### config.mk
export PLATFORM = asap7
export DESIGN_NAME = gnn_aggr
export DESIGN_NICKNAME = d
export VERILOG_FILES = /design/src/rtl/gnn_aggr.sv
export SDC_FILE = /design/constraint.sdc
export NUM_CORES = 1
export LEC_CHECK = 0
export BUFFER_PORTS_ARGS = -buffer_cell BUFx2_ASAP7_75t_R
export CAP_MARGIN = 20
export CORE_AREA = 1 1 18.9 20.9
export CORNER = BC
export CTS_CLUSTER_SIZE = 8
export DETAILED_ROUTE_END_ITERATION = 8
export DIE_AREA = 0 0 19.9 21.9
export PLACE_DENSITY = 0.7
export SLEW_MARGIN = 10
export SYNTH_ARGS = -nofsm -noshare
export SYNTH_HDL_FRONTEND = slang
export SYNTH_SLANG_ARGS = --single-unit
### constraint.sdc
# times in ps, capacitances in fF
create_clock -name clk -period 536 [get_ports clk]
set_input_delay 26.8 -clock clk [delete_from_list [all_inputs] [get_ports clk]]
set_output_delay 26.8 -clock clk [all_outputs]
set_load 0.5 [all_outputs]
### src/rtl/gnn_aggr.sv
// gnn_aggr: neighbour-aggregation stage for the GNN layer.
//
// Sums up to MAX_NBR per-node ReLU feature vectors (four lanes, FEAT_W bits
// each) element-wise and presents the AGGR_W-bit aggregated vector to the
// output layer together with a single-cycle aggr_valid pulse.
//
// Ports:
//   clk         clock, rising-edge active
//   rst         asynchronous, active-high reset
//   start       single-cycle pulse, begins (or restarts) an aggregation
//   nbr_cnt     number of vectors to sum, sampled when start=1
//   in_valid    a feature vector is present on y4_relu..y7_relu
//   y4..y7_relu signed ReLU features of one node
//   in_ready    high while vectors are being accepted
//   busy        high while an aggregation is in progress
//   y4..y7_aggr registered aggregated features, held until next completion
//   aggr_valid  one-cycle pulse when y*_aggr update
//
// Optional feature macro: GNN_AGGR_SAT_EN
//   defined   - each accumulator saturates at 2^(AGGR_W-1)-1
//   undefined - accumulators wrap modulo 2^AGGR_W
module gnn_aggr #(
  parameter int MAX_NBR = 4,
  parameter int FEAT_W  = 15,
  parameter int AGGR_W  = 17,
  localparam int CNT_W  = $clog2(MAX_NBR + 1)
) (
  input  logic                     clk,
  input  logic                     rst,
  input  logic                     start,
  input  logic [CNT_W-1:0]         nbr_cnt,
  input  logic                     in_valid,
  input  logic signed [FEAT_W-1:0] y4_relu,
  input  logic signed [FEAT_W-1:0] y5_relu,
  input  logic signed [FEAT_W-1:0] y6_relu,
  input  logic signed [FEAT_W-1:0] y7_relu,
  output logic                     in_ready,
  output logic                     busy,
  output logic signed [AGGR_W-1:0] y4_aggr,
  output logic signed [AGGR_W-1:0] y5_aggr,
  output logic signed [AGGR_W-1:0] y6_aggr,
  output logic signed [AGGR_W-1:0] y7_aggr,
  output logic                     aggr_valid
);

  typedef enum logic {IDLE, ACCUM} state_t;

`ifdef GNN_AGGR_SAT_EN
  localparam logic [AGGR_W-1:0] SAT_MAX = {1'b0, {(AGGR_W-1){1'b1}}};
`endif

  state_t                  state, next_state;
  logic [3:0][FEAT_W-1:0]  feat;
  logic [3:0][AGGR_W-1:0]  acc;
  logic [3:0][AGGR_W-1:0]  sum;
  logic [3:0][AGGR_W-1:0]  result;
  logic [CNT_W-1:0]        count;
  logic [CNT_W-1:0]        target;
  logic [CNT_W-1:0]        target_in;
  logic                    last;

  // A feature with its sign bit set contributes nothing; otherwise it is
  // zero-extended into the accumulator width.
  function automatic logic [AGGR_W-1:0] relu(input logic [FEAT_W-1:0] f);
    relu = f[FEAT_W-1] ? '0 : AGGR_W'(f);
  endfunction

  // One lane of accumulation. The saturating variant relies on both
  // operands being non-negative, which holds because relu() never emits a
  // negative value and the accumulator is clamped below the sign bit.
  function automatic logic [AGGR_W-1:0] add_lane(input logic [AGGR_W-1:0] a,
                                                 input logic [AGGR_W-1:0] b);
`ifdef GNN_AGGR_SAT_EN
    logic [AGGR_W:0] s;
    s = {1'b0, a} + {1'b0, b};
    if (s > {1'b0, SAT_MAX}) add_lane = SAT_MAX;
    else add_lane = s[AGGR_W-1:0];
`else
    add_lane = a + b;
`endif
  endfunction

  assign feat = {y7_relu, y6_relu, y5_relu, y4_relu};

  // Requests above MAX_NBR are clamped so the counter can always reach them.
  assign target_in = (nbr_cnt > CNT_W'(MAX_NBR)) ? CNT_W'(MAX_NBR) : nbr_cnt;

  // The vector currently presented is the final one of this aggregation.
  assign last = ((count + CNT_W'(1)) == target);

  assign y4_aggr = result[0];
  assign y5_aggr = result[1];
  assign y6_aggr = result[2];
  assign y7_aggr = result[3];

  // Per-lane running sum including the vector on the inputs this cycle.
  always_comb begin
    sum = '0;
    for (int k = 0; k < 4; k++) begin
      sum[k] = add_lane(acc[k], relu(feat[k]));
    end
  end

  // State register.
  always_ff @(posedge clk or posedge rst) begin
    if (rst) state <= IDLE;
    else     state <= next_state;
  end

  // Next-state and status outputs. start outranks in_valid everywhere, and
  // a zero-length request completes straight from IDLE without entering
  // ACCUM.
  always_comb begin
    next_state = state;
    in_ready   = 1'b0;
    busy       = 1'b0;
    case (state)
      IDLE: begin
        if (start && (target_in != '0)) next_state = ACCUM;
      end
      ACCUM: begin
        in_ready = 1'b1;
        busy     = 1'b1;
        if (start) next_state = (target_in == '0) ? IDLE : ACCUM;
        else if (in_valid && last) next_state = IDLE;
      end
    endcase
  end

  // Datapath: accumulators, counter, target and the registered result.
  // The final vector is folded in on the completing edge so aggr_valid
  // appears in the cycle right after the last in_valid.
  always_ff @(posedge clk or posedge rst) begin
    if (rst) begin
      acc        <= '0;
      count      <= '0;
      target     <= '0;
      result     <= '0;
      aggr_valid <= 1'b0;
    end else begin
      aggr_valid <= 1'b0;
      if (start) begin
        acc    <= '0;
        count  <= '0;
        target <= target_in;
        if (target_in == '0) begin
          result     <= '0;
          aggr_valid <= 1'b1;
        end
      end else if ((state == ACCUM) && in_valid) begin
        if (last) begin
          result     <= sum;
          aggr_valid <= 1'b1;
          acc        <= '0;
          count      <= '0;
        end else begin
          acc   <= sum;
          count <= count + CNT_W'(1);
        end
      end
    end
  end

endmodule

==> results.sh, run 1 <==
export IMPL_yosys_most_used_dff="DFFASRHQNx1"
export IMPL_ys_types=45
export IMPL_place_gp_congestion=0.559
export IMPL_ios=138
export IMPL_path_cells="INVx1 > AND3x1 > OA21x2 > OA22x2 > NAND2x1 > AND2x2 > INVx2 > BUFx3 > NAND2x1 > OA21x2"
export IMPL_reg2reg_from="count[0]"
export IMPL_finalCriticalPeriod_ps=342
export IMPL_p_seq_share_pct=31.7
export IMPL_start_kind="flop"
export IMPL_maxSlewViolCount=0
export IMPL_netSwitchingPower_uw=523
export IMPL_instances_no_fill=1712
export IMPL_drt_wl_total_microns=3950
export IMPL_cts_root_buffer_cell="BUFx4"
export IMPL_crit_buf_inv=3
export IMPL_drtAntennaViolNets=0
export IMPL_hold_class="in -> reg"
export IMPL_pwr_share_clk_pct=29.4
export IMPL_powerDensity_nw_per_um2=6900
export IMPL_r2r_slack_ps=194
export IMPL_status="finished, final reports clean"
export IMPL_hold_violations=0
export IMPL_rsz0062_at_grt="no"
export IMPL_avgSynthCellArea_sq_um=0.131
export IMPL_antennaDiodeCount=0
export IMPL_max_stage_delay_ps=56
export IMPL_combPwrFrac_pct=38.9
export IMPL_synthSimpleGateAreaFrac_pct=18.4
export IMPL_yosys_warnings=1
export IMPL_die_w_microns=19.9
export IMPL_whs_ps=3.39
export IMPL_cts_setup_buffers=0
export IMPL_static_leakage_power_uw=0.108
export IMPL_pre_cts_ws_ps=158
export IMPL_coreArea_sq_um=352
export IMPL_cp_required_ps=586
export IMPL_wl_per_cell_microns=2.31
export IMPL_syn_cell_area_sq_um=174
export IMPL_vias=13300
export IMPL_cts_path_max_buffers=2
export IMPL_die_area_sq_um=436
export IMPL_cp_startpoint="count[0]"
export IMPL_insertion_delay_ps=65
export IMPL_switching_share_pct=38.9
export IMPL_nNetsFinal=1624
export IMPL_async_reset_ff_share_pct=100
export IMPL_fillCellCount=1910
export IMPL_tns_ps=0
export IMPL_fin_skew_ps=5.18
export IMPL_worst_ir_drop_vdd_mv=2.41
export IMPL_start_util_pct=49.3
export IMPL_place_inst=1664
export IMPL_path_delay_family="buffers and inverters"
export IMPL_clk_pin_slew_ps=13
export IMPL_io_buffers=137
export IMPL_cts_htree_levels=4
export IMPL_cap_violations=0
export IMPL_clock_sinks=144
export IMPL_ys_seq_area_share_pct=31.5
export IMPL_finalSetupViolations=0
export IMPL_gr_usage_all_layers_pct=10.9
export IMPL_synth_seq_cells=144
export IMPL_synthAdderAreaFrac_pct=1.53
export IMPL_chipHeight_microns=21.9
export IMPL_grt_pass1_vias=11900
export IMPL_grt_max_degree=74
export IMPL_period_share_pct=63.9
export IMPL_synthCells=1324
export IMPL_tritoncts="done"
export IMPL_cp_depth=10
export IMPL_max_slew_worst_pin_slew_ps=161
export IMPL_crit_arrival_ps=392
export IMPL_synth_xor_area_share_pct=10.4
export IMPL_first_iter_violations=394
export IMPL_critPathMaxFanout=21
export IMPL_cp_end_kind="flop"
export IMPL_cts_made_buffers=17
export IMPL_area_delta_synth_final_pct=12.3
export IMPL_layout_drive_gt1_share_pct=36.1
export IMPL_first_pass_iters=4
export IMPL_vias_per_cell=7.75
export IMPL_setup_ws_ps=194
export IMPL_crit_slowest_cell="INVx2"
export IMPL_crit_type="reg -> reg"
export IMPL_r2r_end="y7_aggr[4]"
export IMPL_p_int_uw=822
export IMPL_grt_pass1_wl_microns=6160
export IMPL_synth_comb_area_leader="compound AO/OA/AOI/OAI gates"
export IMPL_grt_ovfl_total=0
export IMPL_synth_compound_area_share_pct=29.5
export IMPL_dp_hpwl_microns=2920
export IMPL_fmax_mhz=2920
export IMPL_num_rows=73
export IMPL_slew_headroom_pct=49.6
export IMPL_r2r_cells=10
export IMPL_crit_path_end="y7_aggr[4]"
export IMPL_finalPower_uw=1350
export IMPL_drc=0
## how the worst min path moves through the flow
| stage | cells after the start | slack [ps] | start | to |
|---|---|---|---|---|
| 2_1_floorplan | 1 | 29 | nbr_cnt[0] | target[0] |
| 3_5_place_dp | 1 | 38 | acc[50] | acc[50] |
| 5_1_grt | 4 | 2 | in_valid | state |
| 4_1_cts | 4 | 0.3 | y7_relu[0] | acc[51] |
| 3_3_place_gp | 1 | 38 | acc[33] | acc[33] |
| 6_report | 4 | 3 | in_valid | state |
## worst reg2reg max path: stages (launching register included)
cell and delay [ps]:
DFFASRHQNx1 55, INVx1 17, AND3x1 16, OA21x2 18, OA22x2 27, NAND2x1 16
AND2x2 45, INVx2 60, BUFx3 41, NAND2x1 18, OA21x2 17
## power groups by stage
stage / clock network (uW) / registers, uW / logic [uW]
finish: 395 / 427 / 523
global route: 410 / 432 / 547
CTS: 396 / 427 / 522
detailed placement: 0 / 434 / 518
global placement: 0 / 434 / 515
floorplan: 0 / 417 / 430
## sequential cells by signal (all words and copies together), names as in the netlist
| register | flops |
|---|---|
| count | 3 |
| y5_aggr | 17 |
| y6_aggr | 17 |
| target | 3 |
| y7_aggr | 17 |
| state | 1 |
| y4_aggr | 17 |
| acc | 68 |
| aggr_valid | 1 |
## cell usage in the layout, fill, tap and decap left out, types with 4 or more instances in the layout
cell type,count
AND2x2,112
AND3x1,43
AND4x1,18
AO21x1,91
AO221x1,10
AO22x1,23
AO31x2,10
AO32x1,57
AOI211x1,5
AOI21x1,10
BUFx10,16
BUFx2,152
BUFx3,7
DFFASRHQNx1,144
FAx1,4
INVx1,165
INVx2,6
INVx5,7
MAJx2,14
NAND2x1,52
NAND3x1,4
NOR2x1,34
OA211x2,44
OA21x2,46
OA22x2,4
OAI21x1,53
OAI22x1,64
OR2x2,23
OR3x1,48
OR4x1,10
TIEHIx1,144
XNOR2x1,10
XNOR2x2,95
XOR2x2,7
## final cells by class
type                    count  area [sq um]  area share [%]
inverters                 173          7.71            3.96
repair buffers            162          12.3            6.32
clock inverters            15          2.36            1.21
clock buffers              17          3.37            1.73
well taps                 146          4.26            2.18
tie cells                 144          6.30            3.23
multi-input cells         911           104            53.4
flip-flops and latches    144          54.6            28.0
## through the flow
| stage | util (%) | area (sq um) |
|---|---|---|
| 6_report | 55.3 | 195 |
| 3_5_place_dp | 53.3 | 188 |
| 4_1_cts | 55.2 | 194 |
| 3_3_place_gp | 53.3 | 188 |
| 2_1_floorplan | - | 180 |
| 5_1_grt | 55.3 | 195 |
## synth_stat cells, drive strengths merged (3+ instances only)
cell	n	share of area, %
INV	173	4.4
DFFASRHQN	144	31
AND2	113	5.7
XNOR2	105	9.8
BUF	95	4.2
AO21	93	4.7
OAI22	64	5.4
AO32	57	3.8
NAND2	53	2.7
OAI21	53	3.6
OR3	48	2.4
OA21	46	2.7
OA211	44	3.0
AND3	43	2.2
NOR2	34	1.7
AO22	23	1.7
OR2	23	1.2
AND4	18	1.1
MAJ	14	1.1
AO221	10	0.84
AO31	10	1.3
AOI21	10	0.67
OR4	10	0.59
XOR2	7	0.65
AOI211	5	0.50
FA	4	0.47
NAND3	4	0.37
OA22	4	0.34
AOI22	3	0.25
OR5	3	0.20
## kinds of logic (layout without fill, tap and decap cells)
family          after synthesis  after routing
compound gates              428            428
simple gates                353            353
buf+inv                     268            367
flops                       144            144
xor+xnor                    112            112
fa+ha+maj                    18             18
other cells                   1            144
## per-layer routing
metal	vias up	track usage, %	wire [microns]
M7	-	0	0
M4	99	2.27	395
M5	0	2.13	87
M3	784	22.9	2020
M1	4913	-	-
M6	0	0	0
M2	7469	25.8	1440
## repair_timing
action / in CTS / in global routing
resized for setup: 0 / 0
endpoints found under the hold margin: 8 / 23
hold buffers: 12 / 3
No activity file was read; power rests on OpenSTA's default activity.
==> inputs of run 2 (changes only) <==
PLACE_DENSITY = 0.73   (was 0.7)
clock period = 282 ps   (was 536 ps; I/O delays follow)
==> run 2 against run 1 <==
  * Sequential share of layout area fell by 1.1 points
  * Global-route usage is 0.36 points higher
  * Via count rose by 3.7%
  * Worst setup slack got worse by 190 ps
  * Final cell count rose by 4.7%
  * Critical path type unchanged
  * Clock skew shrank 0.37 ps
  * Critical path depth decreased by 1
  * Sequential cell count unchanged
==> results.sh, run 2 (synthesis results as in run 1) <==
export IMPL_antennaDiodeCount=0
export IMPL_whs_ps=3.65
export IMPL_grt_ovfl_total=0
export IMPL_tritoncts="done"
export IMPL_cp_required_ps=330
export IMPL_largest_register="acc"
export IMPL_finalPower_uw=2640
export IMPL_final_util_pct=57.5
export IMPL_maxSlewViolCount=0
export IMPL_p_int_uw=1690
export IMPL_vias=13800
export IMPL_die_w_microns=19.9
export IMPL_layout_drive_gt1_share_pct=39.6
export IMPL_first_pass_iters=5
export IMPL_drc=0
export IMPL_ios=138
export IMPL_switching_share_pct=36.1
export IMPL_mostFrequentLayoutCell="BUFx2"
export IMPL_static_leakage_power_uw=0.117
export IMPL_fillCellCount=1881
export IMPL_post_dp_cell_area_sq_um=194
export IMPL_crit_buf_inv=0
export IMPL_max_slew_worst_pin_slew_ps=119
export IMPL_nNetsFinal=1708
export IMPL_drtAntennaViolNets=0
export IMPL_gr_usage_all_layers_pct=11.3
export IMPL_cp_end_kind="flop"
export IMPL_chipHeight_microns=21.9
export IMPL_period_share_pct=99.2
export IMPL_fmax_mhz=3580
export IMPL_crit_arrival_ps=327
export IMPL_critPathMaxFanout=5
export IMPL_io_buffers=137
export IMPL_clock_sinks=144
export IMPL_hold_violations=0
export IMPL_rsz0062_at_grt="yes"
export IMPL_hold_class="in -> reg"
export IMPL_cap_violations=0
export IMPL_slew_headroom_pct=62.7
export IMPL_path_delay_family="simple AND/OR/NAND/NOR gates"
export IMPL_fin_skew_ps=4.81
export IMPL_netSwitchingPower_uw=953
export IMPL_die_area_sq_um=436
export IMPL_pwr_share_clk_pct=29.6
export IMPL_insertion_delay_ps=64
export IMPL_combPwrFrac_pct=40.2
export IMPL_largest_reg_flops=68
export IMPL_status="finished, final reports clean"
export IMPL_finalCriticalPeriod_ps=280
export IMPL_grt_pass1_vias=12300
export IMPL_cts_root_buffer_cell="BUFx4"
export IMPL_wl_per_cell_microns=2.28
export IMPL_coreArea_sq_um=352
export IMPL_num_rows=73
export IMPL_final_cell_area_sq_um=203
export IMPL_cts_htree_levels=4
export IMPL_crit_slowest_cell="DFFASRHQNx1"
export IMPL_grt_max_degree=45
export IMPL_cts_made_buffers=17
export IMPL_dp_hpwl_microns=3000
export IMPL_finalSetupViolations=0
export IMPL_mostFrequentLayoutCells="BUFx2 (173), INVx1 (165), DFFASRHQNx1 (144), TIEHIx1 (144), AND2x2 (110)"
export IMPL_cts_path_max_buffers=2
export IMPL_crit_type="reg -> reg"
export IMPL_start_kind="flop"
export IMPL_max_stage_delay_ps=44
export IMPL_worst_ir_drop_vdd_mv=4.65
export IMPL_first_iter_violations=285
export IMPL_clk_pin_slew_ps=15
export IMPL_drt_wl_total_microns=4100
export IMPL_p_seq_share_pct=30.2
export IMPL_vias_per_cell=7.67
export IMPL_area_delta_synth_final_pct=16.8
export IMPL_grt_pass1_wl_microns=6320
export IMPL_powerDensity_nw_per_um2=13000
export IMPL_path_cells="OR3x1 > FAx1 > OA211x2 > OR5x1 > AO32x1 > AND5x1 > OR3x2 > XNOR2x1 > AO22x1"
export IMPL_start_util_pct=49.3
export IMPL_place_gp_congestion=0.588
## run 2: cell types whose count changed in the layout (fill, tap and decap cells not counted), moves of 4 or more
cell	delta
BUFx3	+55
BUFx2	+21
BUFx6f	+9
INVx5	-5
BUFx12	+4
NAND2x1	-4
NAND2x2	+4
## run 2: layout make-up
cell class                 instances  area [sq um]  share of cell area (%)
clock buffer                      22          4.48                    2.21
clock inverter                     7         0.598                   0.295
inverter                         173          8.47                    4.18
multi-input combinational        911           104                    51.5
sequential                       144          54.6                    26.9
tap                              146          4.26                    2.10
tie                              144          6.30                    3.11
timing repair buffer             246          19.6                    9.69
## run 2: layer usage
layer	routed length (microns)	up-vias	part of all wire [%]	GRT usage [%]
M4	446	85	11	2.62
M6	0	0	0	0
M2	1500	7728	37	27.2
M5	69	0	1.7	1.87
M1	-	5075	-	-
M7	0	-	0	0
M3	2080	862	51	23.3
## run 2: metrics by stage
stage | std cells | setup WS [ps] | setup TNS (ps)
floorplan | 1467 | -14.6 | -30.3
global placement | 1721 | 4.48 | 0
detailed placement | 1721 | -0.498 | -0.498
CTS | 1787 | 0.477 | 0
global route | 1793 | -5.27 | -30.2
finish | 1793 | 2.39 | 0
## run 2: power groups by stage
stage	sequential, uW	clock (uW)	combinational, uW
3_5_place_dp	812	0	1040
6_report	799	782	1060
2_1_floorplan	791	0	831
5_1_grt	807	811	1110
4_1_cts	800	788	1060
3_3_place_gp	810	0	1030
## run 2: final timing paths
check | from | endpoint | slack [ps] | cells after the start
max | acc[51] | y7_aggr[14] | 2 | 9
max in group asynchronous | rst | acc[50] | 231 | 5
min | y4_relu[2] | acc[2] | 4 | 5
min in group asynchronous | rst | count[0] | 4 | 5
min reg2reg | y7_aggr[3] | y7_aggr[3] | 39 | 1
max reg2reg | acc[51] | y7_aggr[14] | 2 | 9
## run 2: repair_timing
action                     in CTS  in global routing
pin swaps                       1                 19
setup endpoints to repair       4                 13
hold buffers                   36                  0
setup buffers                   1                  6
hold endpoints to repair       70                  0
gates resized for setup         0                  1
## run 2: tightest hold or removal path: cells and delay by family
kind / cells / cell delay [ps]
simple gates: 2 / 29
xor+xnor: 1 / 17
compound gates: 1 / 5
buf+inv: 1 / 13
